`config.mk`:
```
export PLATFORM = asap7
export DESIGN_NAME = ir_pulse_capture
export DESIGN_NICKNAME = d
export VERILOG_FILES = /design/src/rtl/ir_pulse_capture.sv
export SDC_FILE = /design/constraint.sdc
export NUM_CORES = 1
export LEC_CHECK = 0
export BUFFER_PORTS_ARGS = -buffer_cell BUFx2_ASAP7_75t_R
export CAP_MARGIN = 25
export CORE_AREA = 1 1 20.5 20.7
export CORNER = TC
export DETAILED_ROUTE_END_ITERATION = 8
export DIE_AREA = 0 0 21.5 21.7
export PLACE_DENSITY = 0.59
export RECOVER_POWER = 25
export SETUP_SLACK_MARGIN = 10.0
export SYNTH_ARGS = -nofsm -noshare
export SYNTH_HDL_FRONTEND = slang
export SYNTH_SLANG_ARGS = --single-unit
```
`constraint.sdc`:
```
# times in ps, capacitances in fF
create_clock -name clk -period 495 [get_ports clk]
set_input_delay 24.75 -clock clk [delete_from_list [all_inputs] [get_ports clk]]
set_output_delay 24.75 -clock clk [all_outputs]
set_load 0.5 [all_outputs]
```
`src/rtl/ir_pulse_capture.sv`:
```
// IR pulse capture: synchronizer, prescaled hysteresis filter, pulse duration
// counter and a first-word-fall-through token FIFO of {level, duration}.
module ir_pulse_capture #(
   parameter int unsigned PSIZE = 20,
   parameter int unsigned FSIZE = 3,
   parameter int unsigned DSIZE = 16,
   parameter int unsigned DEPTH = 4
) (
   input  logic                   clk,
   input  logic                   rst_n,
   input  logic                   enable,
   input  logic                   polarity,
   input  logic [PSIZE-1:0]       prescaler,
   input  logic                   ir_in,
   output logic                   ir_filtered,
   output logic                   pulse_valid,
   input  logic                   pulse_ready,
   output logic                   pulse_level,
   output logic [DSIZE-1:0]       pulse_duration,
   output logic                   overflow,
   output logic [$clog2(DEPTH):0] fifo_level
);

   localparam int unsigned AW = $clog2(DEPTH);
   localparam int unsigned LW = AW + 1;
   localparam int unsigned TW = DSIZE + 1;
   localparam logic [FSIZE-1:0] FMAX = {FSIZE{1'b1}};
   localparam logic [DSIZE-1:0] DMAX = {DSIZE{1'b1}};
   localparam logic [LW-1:0]    FULL = LW'(DEPTH);

   // Two-flop synchronizer; keeps running while disabled
   logic sync1;
   logic sync2;
   logic sample_c;

   always_ff @(posedge clk or negedge rst_n) begin
      if (!rst_n) begin
         sync1 <= 1'b0;
         sync2 <= 1'b0;
      end else begin
         sync1 <= ir_in;
         sync2 <= sync1;
      end
   end

   assign sample_c = sync2 ^ polarity;

   // Tick prescaler; a reduced prescaler value wraps the count immediately
   logic [PSIZE-1:0] pcnt;
   logic             tick_c;

   assign tick_c = enable && (pcnt == prescaler);

   always_ff @(posedge clk or negedge rst_n) begin
      if (!rst_n) begin
         pcnt <= '0;
      end else if (!enable || (pcnt >= prescaler)) begin
         pcnt <= '0;
      end else begin
         pcnt <= pcnt + PSIZE'(1);
      end
   end

   // Hysteresis filter and duration counter next-state
   logic [FSIZE-1:0] fcnt;
   logic [FSIZE-1:0] fcnt_nxt_c;
   logic [DSIZE-1:0] dcnt;
   logic [DSIZE-1:0] dcnt_nxt_c;
   logic             filt_nxt_c;
   logic             edge_c;
   logic             timeout_c;
   logic             push_c;
   logic [TW-1:0]    token_c;

   always_comb begin
      fcnt_nxt_c = fcnt;
      filt_nxt_c = ir_filtered;
      dcnt_nxt_c = dcnt;
      edge_c     = 1'b0;
      timeout_c  = 1'b0;
      if (tick_c) begin
         if (sample_c && (fcnt != FMAX)) begin
            fcnt_nxt_c = fcnt + FSIZE'(1);
         end else if (!sample_c && (fcnt != '0)) begin
            fcnt_nxt_c = fcnt - FSIZE'(1);
         end
         if (fcnt_nxt_c == FMAX) begin
            filt_nxt_c = 1'b1;
         end else if (fcnt_nxt_c == '0) begin
            filt_nxt_c = 1'b0;
         end
         edge_c = (filt_nxt_c != ir_filtered);
         if (edge_c) begin
            dcnt_nxt_c = DSIZE'(1);
         end else if (dcnt != DMAX) begin
            dcnt_nxt_c = dcnt + DSIZE'(1);
            // Saturation is reached only once per pulse, so this fires once
            timeout_c  = (dcnt == (DMAX - DSIZE'(1)));
         end
      end
   end

   assign push_c  = edge_c || timeout_c;
   assign token_c = edge_c ? {ir_filtered, dcnt} : {ir_filtered, DMAX};

   always_ff @(posedge clk or negedge rst_n) begin
      if (!rst_n) begin
         fcnt        <= '0;
         dcnt        <= '0;
         ir_filtered <= 1'b0;
      end else if (!enable) begin
         fcnt        <= '0;
         dcnt        <= '0;
         ir_filtered <= 1'b0;
      end else begin
         fcnt        <= fcnt_nxt_c;
         dcnt        <= dcnt_nxt_c;
         ir_filtered <= filt_nxt_c;
      end
   end

   // Token FIFO control; head is precomputed so outputs come straight from flops
   logic [TW-1:0] mem [DEPTH];
   logic [AW-1:0] rd_ptr;
   logic [AW-1:0] wr_ptr;
   logic [AW-1:0] rd_nxt_c;
   logic          full_c;
   logic          pop_c;
   logic          wr_c;
   logic          drop_c;
   logic [LW-1:0] level_nxt_c;
   logic [TW-1:0] head_nxt_c;

   always_comb begin
      full_c      = (fifo_level == FULL);
      pop_c       = pulse_valid && pulse_ready;
      wr_c        = push_c && (!full_c || pop_c);
      drop_c      = push_c && full_c && !pop_c;
      rd_nxt_c    = pop_c ? (rd_ptr + AW'(1)) : rd_ptr;
      level_nxt_c = fifo_level;
      if (wr_c && !pop_c) begin
         level_nxt_c = fifo_level + LW'(1);
      end else if (!wr_c && pop_c) begin
         level_nxt_c = fifo_level - LW'(1);
      end
      // A token written this cycle becomes head only if it lands in an empty queue
      if (level_nxt_c == '0) begin
         head_nxt_c = '0;
      end else if (wr_c && (rd_nxt_c == wr_ptr)) begin
         head_nxt_c = token_c;
      end else begin
         head_nxt_c = mem[rd_nxt_c];
      end
   end

   always_ff @(posedge clk or negedge rst_n) begin
      if (!rst_n) begin
         for (int i = 0; i < int'(DEPTH); i++) begin
            mem[i] <= '0;
         end
      end else if (wr_c) begin
         mem[wr_ptr] <= token_c;
      end
   end

   always_ff @(posedge clk or negedge rst_n) begin
      if (!rst_n) begin
         rd_ptr         <= '0;
         wr_ptr         <= '0;
         fifo_level     <= '0;
         pulse_valid    <= 1'b0;
         pulse_level    <= 1'b0;
         pulse_duration <= '0;
         overflow       <= 1'b0;
      end else if (!enable) begin
         rd_ptr         <= '0;
         wr_ptr         <= '0;
         fifo_level     <= '0;
         pulse_valid    <= 1'b0;
         pulse_level    <= 1'b0;
         pulse_duration <= '0;
         overflow       <= 1'b0;
      end else begin
         rd_ptr                        <= rd_nxt_c;
         wr_ptr                        <= wr_c ? (wr_ptr + AW'(1)) : wr_ptr;
         fifo_level                    <= level_nxt_c;
         pulse_valid                   <= (level_nxt_c != '0);
         {pulse_level, pulse_duration} <= head_nxt_c;
         overflow                      <= drop_c;
      end
   end

endmodule
```
==> flow_summary.ini, run 1 <==
[run_status]
outcome = complete, but fails checks
violations = max-slew violations

[final_layout]
final_nets = 986
diodes = 0
multi_input_area_um2 = 55.4
seq_area_um2 = 51.6
n_fill_cell = 1800
final_util_pct = 34.5
final_layout_size_suffix_gt1_share_pct = 37.6
area_delta_synth_final_pct = 15.4
final_cell_mix = 136 x DFFASRHQNx1, 136 x TIEHIx1, 127 x NAND2x1

[cts]
path_clk_slew_ps = 17
cts-root-buf = BUFx4
cts_tree = done
cts_hold_buf = 8
cts_resized = 0
post-cts-setup-buffer-count = 0
cts_buffer_depth = 2
cts_max_level = 4
cts_buffers = 17
clock-sinks = 136
clk_latency_ps = 85

[synth]
syn_inst = 781
synth-seq-cells = 136
yosysWarnings = 1
synth.avg_cell_area_um2 = 0.145
yosysSeqAreaShare_pct = 45.7
synth_area_um2 = 113
yosys.area.top_type = DFFASRHQNx1
synth_top_area_share_pct = 45.7
synth_area_leaders = DFFASRHQNx1 46%, NAND2x1 9.8%, OA21x2 9.3%
synth_cell_types = 31

[routing]
m2_length_um = 959
drt_iter0_drc = 155
top_layer_used = M5
dr.pass1.iters = 4
antenna_left = 0
viasPerCell = 6.72
wl_per_cell_um = 2.06
drt_wl_total_um = 2310
dr_wl_m4_um = 141
m3_length_um = 1170
drc = 0
num_vias = 7502

[timing]
clock_skew_ps = 5.73
setup_ws_ps = 38.1
rsz0062_at_grt = false
finalSetupViolCount = 0
slew_headroom_pct = -36.7
worstMarginPinSlew_ps = 438
timing.final.crit_share_pct = 92.3
fmax_mhz = 2190
period_needed_ps = 457
finalHoldViolations = 0
report.final.slew_viol_count = 90
fin_tns_setup_ps = 0

[place]
pre_cts_slack_ps = 48.1
dp_hpwl_um = 1520
routabilityCongestion = 0.538
port_buffers = 48

[worst_setup_path]
worstSetupStartpointType = flop
r2r.worst_path.cells = 9
crit_type = reg -> reg
cp_max_fo = 20
critPathArrivalTime_ps = 521
rrSetupSlack_ps = 38
worstSetupEndpointType = flop
timing.rr.start = pcnt[6]
critical_path_required_ps = 559
reg2reg_to = mem[63]

[min_path]
hp-class = in -> reg
min_from = ir_in
whs_endpoint = sync1
whs_path_depth = 5

[floorplanning]
rows = 72
io_pins = 49
dieArea_um2 = 467
die_h_um = 21.7
coreArea_um2 = 378
start_util_pct = 29.9
die_x_um = 21.5

[job]
drv_cap = 0

[power]
leakagePower_uw = 0.111
powerDensity_nw_per_um2 = 5220
vdd_drop_max_mv = 1.80

[grt]
grt_max_degree = 90
grt_pass1_wl_um = 3650
first_global_vias = 6887
track_usage_pct = 6.12
gr-total-overflow = 0
Yosys cell counts, drive strengths merged:
cell type and count:
TIEHI 1, OAI21 14, AND4 10, AO211 1, AO22 1, MAJ 7, NAND3 2, AND3 31
AOI211 3, OR2 17, INV 50, NAND2 127, OA211 26, BUF 47, AND2 68, AOI22 1
OR4 7, OR3 43, AO21 20, OA21 103, NOR3 3, OA31 1, OAI22 3, AOI21 7
XNOR2 18, XOR2 21, DFFASRHQN 136, AND5 3, NOR2 8, OR5 2
cell families after synthesis:
kind of cell	after synthesis	share of synthesized area, %
adders and majority gates	7	0.814
DFF	136	45.7
buffers and inverters	97	5.18
xor gates and xnor gates	39	5.54
AOI/OAI and AO/OA	180	17.2
and+or+nand+nor	321	25.5
other	1	0.0387
metal layers:
| layer | global-route usage, % | up-vias |
|---|---|---|
| M1 | - | 2829 |
| M2 | 14.4 | 4335 |
| M3 | 12.4 | 303 |
| M4 | 2.07 | 35 |
| M5 | 1.08 | 0 |
| M6 | 0 | 0 |
| M7 | 0 | - |
sequential cells by signal, summed over array words and instances (netlist names), 2 cells and up:
| register | count |
|---|---|
| mem | 68 |
| fcnt | 3 |
| pulse_duration | 16 |
| rd_ptr | 2 |
| pcnt | 20 |
| dcnt | 16 |
| fifo_level | 3 |
| wr_ptr | 2 |
report_power, final:
part           switching, µW  internal (µW)  leakage, µW
clock network            138            200      0.00770
logic                   47.7           41.6       0.0798
registers               4.95            247       0.0239
total                    190            489        0.111
final cells by class:
type                            instances  share of cell area (%)
Clock inverter                          8                   0.526
Timing Repair Buffer                   72                    4.29
Multi-Input combinational cell        547                    42.6
Inverter                               50                    1.68
Tie cell                              136                    4.57
Sequential cell                       136                    39.6
Clock buffer                           24                    3.59
Tap cell                              144                    3.22
through the flow:
stage / cell area, µm² / cells / total power, µW / hold WS [ps]
finish: 130 / 1117 / 680 / 8.16
floorplan: 119 / 916 / 318 / 3.59
CTS: 130 / 1116 / 686 / 0.833
global route: 130 / 1117 / 701 / 3.10
global placement: 124 / 1076 / 347 / 30.3
detailed placement: 124 / 1076 / 347 / 30.3
worst max path at each step:
| stage | from | endpoint | slack [ps] | cells after the start |
|---|---|---|---|---|
| finish | pcnt[6] | mem[63] | 38 | 9 |
| global route | pcnt[6] | mem[47] | 26 | 9 |
| CTS | pcnt[4] | pcnt[18] | 42 | 8 |
| global placement | pcnt[4] | pcnt[18] | 50 | 8 |
| detailed placement | pcnt[6] | pulse_duration[11] | 48 | 8 |
| floorplan | pcnt[6] | mem[10] | 65 | 11 |
worst max-delay path: stages (launching register included):
cell and delay (ps):
DFFASRHQNx1 80, XOR2x2 46, AND5x1 50, AND4x1 45, OA211x2 51, NAND2x1 30, OR3x1 39, BUFx3 39
NAND2x1 20, OA21x2 23
Note: power is estimated with default switching activity, not from simulation.
==> inputs of run 2 (changes only) <==
--- a/config.mk
+++ b/config.mk
@@ -5,12 +5,13 @@
 export SDC_FILE = /design/constraint.sdc
 export NUM_CORES = 1
 export LEC_CHECK = 0
+export ABC_AREA = 1
 export BUFFER_PORTS_ARGS = -buffer_cell BUFx2_ASAP7_75t_R
 export CAP_MARGIN = 25
-export CORE_AREA = 1 1 20.5 20.7
+export CORE_AREA = 1 1 21.2 21.4
 export CORNER = TC
 export DETAILED_ROUTE_END_ITERATION = 8
-export DIE_AREA = 0 0 21.5 21.7
+export DIE_AREA = 0 0 22.2 22.4
 export PLACE_DENSITY = 0.59
 export RECOVER_POWER = 25
 export SETUP_SLACK_MARGIN = 10.0
==> flow_summary.ini, run 2 <==
[cts]
path_clk_slew_ps = 16
clk_latency_ps = 87
cts-root-buf = BUFx4
cts_max_level = 4
clock-sinks = 136
cts_tree = done
post-cts-setup-buffer-count = 0
cts_buffer_depth = 2
cts_buffers = 17

[worst_setup_path]
worstSetupStartpointType = flop
cp_slowest_cell = DFFASRHQNx1
cp_num_buf_inv = 1
worstSetupEndpointType = flop
slowest_delay_ps = 91
crit_top_cell = NOR2x2
cp_max_fo = 18
crit_chain = XOR2x1 -> NAND2x1 -> NOR2x2 -> NAND2x2 -> NOR3x2 -> AOI21x1 -> INVx2 -> OAI21x1 -> OAI21x1 -> NOR2x2 -> NOR2x2 -> AOI21x1
cp_top_family = simple AND/OR/NAND/NOR gates
critical_path_required_ps = 557
crit_type = reg -> reg
critPathArrivalTime_ps = 490

[power]
vdd_drop_max_mv = 3.05
intPower_uw = 552
comb_power_share_pct = 26.1
clockPowerShare_pct = 38.4
powerDensity_nw_per_um2 = 6130
leakagePower_uw = 0.101
power_switching_uw = 292
seqPwrFrac_pct = 35.5
switching_share_pct = 34.6

[min_path]
hp-class = in -> reg

[synth]
async_reset_ff_share_pct = 100
synth.avg_cell_area_um2 = 0.140
yosysSeqAreaShare_pct = 42.8
syn_inst = 859
synth_area_um2 = 120
synth_top_area_share_pct = 42.8
yosys.area.top_type = DFFASRHQNx1
yosysWarnings = 1
synth_cell_types = 38
netlist_top_cells_count = 150 x AO21x1, 136 x DFFASRHQNx1, 132 x NOR2x1, 73 x NAND2x1, 62 x INVx1
synth_area_leaders = DFFASRHQNx1 43%, AO21x1 11%, NOR2x1 9.6%
synth-seq-cells = 136
synthFlopType = DFFASRHQNx1
post-synth-top-count-cell = AO21x1

[floorplanning]
start_util_pct = 29.5
rows = 75
dieArea_um2 = 497
die_x_um = 22.2
coreArea_um2 = 408
io_pins = 49
die_h_um = 22.4

[final_layout]
final_cell_mix = 150 x AO21x1, 136 x DFFASRHQNx1, 136 x TIEHIx1
final_layout_size_suffix_gt1_share_pct = 20.2
diodes = 0
reg_top3 = mem: 68 flops, pcnt: 20 flops
final_nets = 1060
area_delta_synth_final_pct = 14.3
layout_commonest_cell = AO21x1
top_register = mem
final_util_pct = 33.7
largest_reg_flops = 68
postLayoutCellArea_um2 = 138
n_fill_cell = 1921

[timing]
fmax_mhz = 2340
timing.final.crit_share_pct = 86.5
report.final.slew_viol_count = 0
rsz0062_at_grt = false
whs_ps = 6.05
clock_skew_ps = 7.28
finalHoldViolations = 0
fin_tns_setup_ps = 0
slew_headroom_pct = 12.4
worstMarginPinSlew_ps = 280
period_needed_ps = 428
finalSetupViolCount = 0

[place]
routabilityCongestion = 0.546
place_area_um2 = 131
dp_hpwl_um = 1580
port_buffers = 48

[grt]
first_global_vias = 7131
grt_pass1_wl_um = 3670
gr-total-overflow = 0
grt_max_degree = 61
track_usage_pct = 5.75

[run_status]
outcome = completed

[routing]
drt_wl_total_um = 2260
wl_per_cell_um = 1.89
num_vias = 7768
m2_length_um = 954
antenna_left = 0
m3_length_um = 1120
drt_iter0_drc = 145
dr.pass1.iters = 4
dr_wl_m4_um = 147
viasPerCell = 6.49
drc = 0

[job]
drv_cap = 0
run 2: final cells by class:
class | instances | area [µm²] | area share, %
Clock buffer | 19 | 3.75 | 2.72
Clock inverter | 13 | 2.13 | 1.55
Tie cell | 136 | 5.95 | 4.32
Multi-Input combinational cell | 601 | 60.9 | 44.3
Tap cell | 150 | 4.37 | 3.18
Timing Repair Buffer | 73 | 5.82 | 4.23
Sequential cell | 136 | 51.6 | 37.5
Inverter | 69 | 3.12 | 2.27
run 2: worst paths after layout:
path	from	endpoint	slack (ps)	depth (start not counted)
max in group asynchronous	rst_n	mem[26]	374	4
min in group asynchronous	rst_n	pulse_duration[0]	19	4
max reg2reg	pcnt[17]	pulse_duration[9]	67	12
max	pcnt[17]	pulse_duration[9]	67	12
min reg2reg	sync1	sync2	47	1
min	polarity	ir_filtered	6	5
run 2: what timing repair did:
item	in CTS	in global routing
hold buffers	8	0
hold endpoints to repair	64	0
endpoints found under the setup margin	0	0
run 2: power groups by stage:
stage	Clock (µW)	Sequential [µW]	Combinational, µW
after floorplan	0	304	172
after global placement	0	306	221
after detailed placement	0	307	222
after CTS	329	300	224
after global routing	340	301	235
final	324	300	220
run 2: layer usage:
metal	vias up	track usage, %	part of all wire [%]
M1	3018	-	-
M2	4439	14.1	42
M3	275	11.2	49
M4	36	1.31	6.5
M5	0	1.55	1.9
M6	0	0	0
M7	-	0	0
run 2: worst register-to-register path: stages (launching register included):
cell and delay, ps:
DFFASRHQNx1 91, XOR2x1 42, NAND2x1 24, NOR2x2 19, NAND2x2 20, NOR3x2 21
AOI21x1 34, INVx2 13, OAI21x1 23, OAI21x1 19, NOR2x2 17, NOR2x2 42
AOI21x1 40
run 2: per-stage QoR:
stage          worst slack, ps  std cells  power [µW]
6_report                  66.9       1197         844
5_1_grt                   47.5       1197         877
4_1_cts                   67.0       1196         853
3_5_place_dp              69.8       1156         529
3_3_place_gp              77.3       1156         527
2_1_floorplan              103        994         475
run 2: kinds of logic (layout without fill, tap and decap cells):
family / Yosys count / after routing / share of synthesized area [%]
simple gates: 319 / 319 / 25.0
compound gates: 241 / 241 / 20.1
flops: 136 / 136 / 42.8
buf+inv: 121 / 174 / 6.57
xor+xnor: 41 / 41 / 5.48
other cells: 1 / 136 / 0.0363
==> inputs of run 3 (changes only) <==
==> config.mk (replaced) <==
export PLATFORM = asap7
export DESIGN_NAME = ir_pulse_capture
export DESIGN_NICKNAME = d
export VERILOG_FILES = /design/src/rtl/ir_pulse_capture.sv
export SDC_FILE = /design/constraint.sdc
export NUM_CORES = 1
export LEC_CHECK = 0
export BUFFER_PORTS_ARGS = -buffer_cell BUFx2_ASAP7_75t_R
export CAP_MARGIN = 25
export CORE_AREA = 1.2 1.2 20.7 20.9
export CORNER = TC
export DETAILED_ROUTE_END_ITERATION = 8
export DIE_AREA = 0 0 21.9 22.1
export PLACE_DENSITY = 0.59
export RECOVER_POWER = 25
export SETUP_SLACK_MARGIN = 5.0
export SYNTH_ARGS = -nofsm -noshare
export SYNTH_HDL_FRONTEND = slang
export SYNTH_SLANG_ARGS = --single-unit
==> flow_summary.ini, run 3 (synthesis results as in run 1) <==
[run_status]
outcome = complete, but fails checks
violations = max-slew violations

[cts]
path_clk_slew_ps = 16
cts_max_level = 4
clock-sinks = 136
cts-root-buf = BUFx4
cts_buffers = 17
cts_tree = done
cts_resized = 0
post-cts-setup-buffer-count = 0
clk_latency_ps = 85
cts_buffer_depth = 2

[worst_setup_path]
worstSetupStartpointType = flop
worstSetupEndpointType = flop
critPathArrivalTime_ps = 518
critical_path_required_ps = 558
timing.rr.start = pcnt[6]
crit_chain = XOR2x2 -> AND5x1 -> AND4x1 -> OA211x2 -> NAND2x1 -> OR3x1 -> BUFx3 -> NAND2x1 -> OA21x2
r2r.worst_path.cells = 9
reg2reg_to = mem[57]
rrSetupSlack_ps = 40
slowest_delay_ps = 80
crit_top_cell = NAND2x1
cp_slowest_cell = DFFASRHQNx1
crit_type = reg -> reg
cp_max_fo = 22

[grt]
track_usage_pct = 5.79
gr-total-overflow = 0
first_global_vias = 6863
grt_pass1_wl_um = 3600
grt_max_degree = 94

[floorplanning]
coreArea_um2 = 378
rows = 72
die_x_um = 21.9
dieArea_um2 = 484
io_pins = 49
start_util_pct = 29.9
die_h_um = 22.1

[place]
dp_hpwl_um = 1500
pre_cts_slack_ps = 46.9
routabilityCongestion = 0.536
port_buffers = 48

[min_path]
min_from = ir_in
whs_path_depth = 5
hp-class = in -> reg
whs_endpoint = sync1

[timing]
finalSetupViolCount = 0
worstMarginPinSlew_ps = 456
finalHoldViolations = 0
rsz0062_at_grt = false
timing.final.crit_share_pct = 92.0
slew_headroom_pct = -42.4
fmax_mhz = 2200
setup_ws_ps = 39.6
fin_tns_setup_ps = 0
period_needed_ps = 455
clock_skew_ps = 5.78
report.final.slew_viol_count = 94

[final_layout]
top_register = mem
area_delta_synth_final_pct = 15.3
largest_reg_flops = 68
final_nets = 982
final_cell_mix = 136 x DFFASRHQNx1, 136 x TIEHIx1, 127 x NAND2x1
reg_top3 = mem: 68 flops, pcnt: 20 flops
n_fill_cell = 1791
final_util_pct = 34.4
diodes = 0
final_layout_size_suffix_gt1_share_pct = 37.3

[routing]
m3_length_um = 1160
drt_wl_total_um = 2290
antenna_left = 0
num_vias = 7589
drc = 0
dr_wl_m4_um = 143
m2_length_um = 957
wl_per_cell_um = 2.05
viasPerCell = 6.82
dr.pass1.iters = 4
drt_iter0_drc = 152

[power]
powerDensity_nw_per_um2 = 5260
leakagePower_uw = 0.112
vdd_drop_max_mv = 2.62

[job]
drv_cap = 0
run 3: stage by stage:
| stage | cells | area (µm²) | hold WS, ps | total power, µW |
|---|---|---|---|---|
| floorplan | 916 | 119 | 3.59 | 318 |
| global placement | 1074 | 124 | 30.3 | 347 |
| detailed placement | 1074 | 124 | 30.4 | 347 |
| CTS | 1111 | 130 | 0.0885 | 689 |
| global route | 1112 | 130 | 5.63 | 707 |
| finish | 1112 | 130 | 10.1 | 685 |
run 3: worst max-delay path, delay by kind of cell, from the launching register on:
family | cells | cell delay [ps]
flip-flops | 1 | 80
XOR/XNOR | 1 | 46
buffers and inverters | 1 | 40
AO/OA/AOI/OAI | 2 | 74
AND/OR/NAND/NOR | 5 | 182
run 3: what timing repair did:
action | in CTS | in global routing
endpoints found under the hold margin | 82 | 4
hold buffers | 6 | 1
setup endpoints to repair | 0 | 0
run 3: per-layer routing:
layer,share of wire (%),vias to the layer above,track usage [%]
M1,-,2820,-
M3,51,296,11.8
M2,42,4434,13.7
M6,0,0,0
M7,0,-,0
M4,6.3,37,1.70
M5,1.1,2,0.959
run 3: cell type report:
class	instances	area, µm²	area share (%)
flip-flops and latches	136	51.6	39.6
multi-input cells	547	55.4	42.6
repair buffers	68	5.38	4.13
clock inverters	3	0.248	0.190
clock buffers	28	5.19	3.99
inverters	50	2.19	1.68
tie cells	136	5.95	4.57
well taps	144	4.20	3.23
run 3: worst max-delay path by stage:
stage	from	to	slack (ps)
floorplan	pcnt[6]	mem[10]	65
global placement	pcnt[4]	pcnt[18]	52
detailed placement	pcnt[6]	pulse_duration[11]	47
CTS	pcnt[6]	pulse_duration[12]	42
global route	pcnt[6]	mem[57]	25
finish	pcnt[6]	mem[57]	40
run 3: power breakdown:
group,internal [µW],switching [µW],leakage [µW]
registers,247,4.84,0.0239
clock network,215,129,0.00790
logic,41.4,47.5,0.0797
total,504,181,0.112
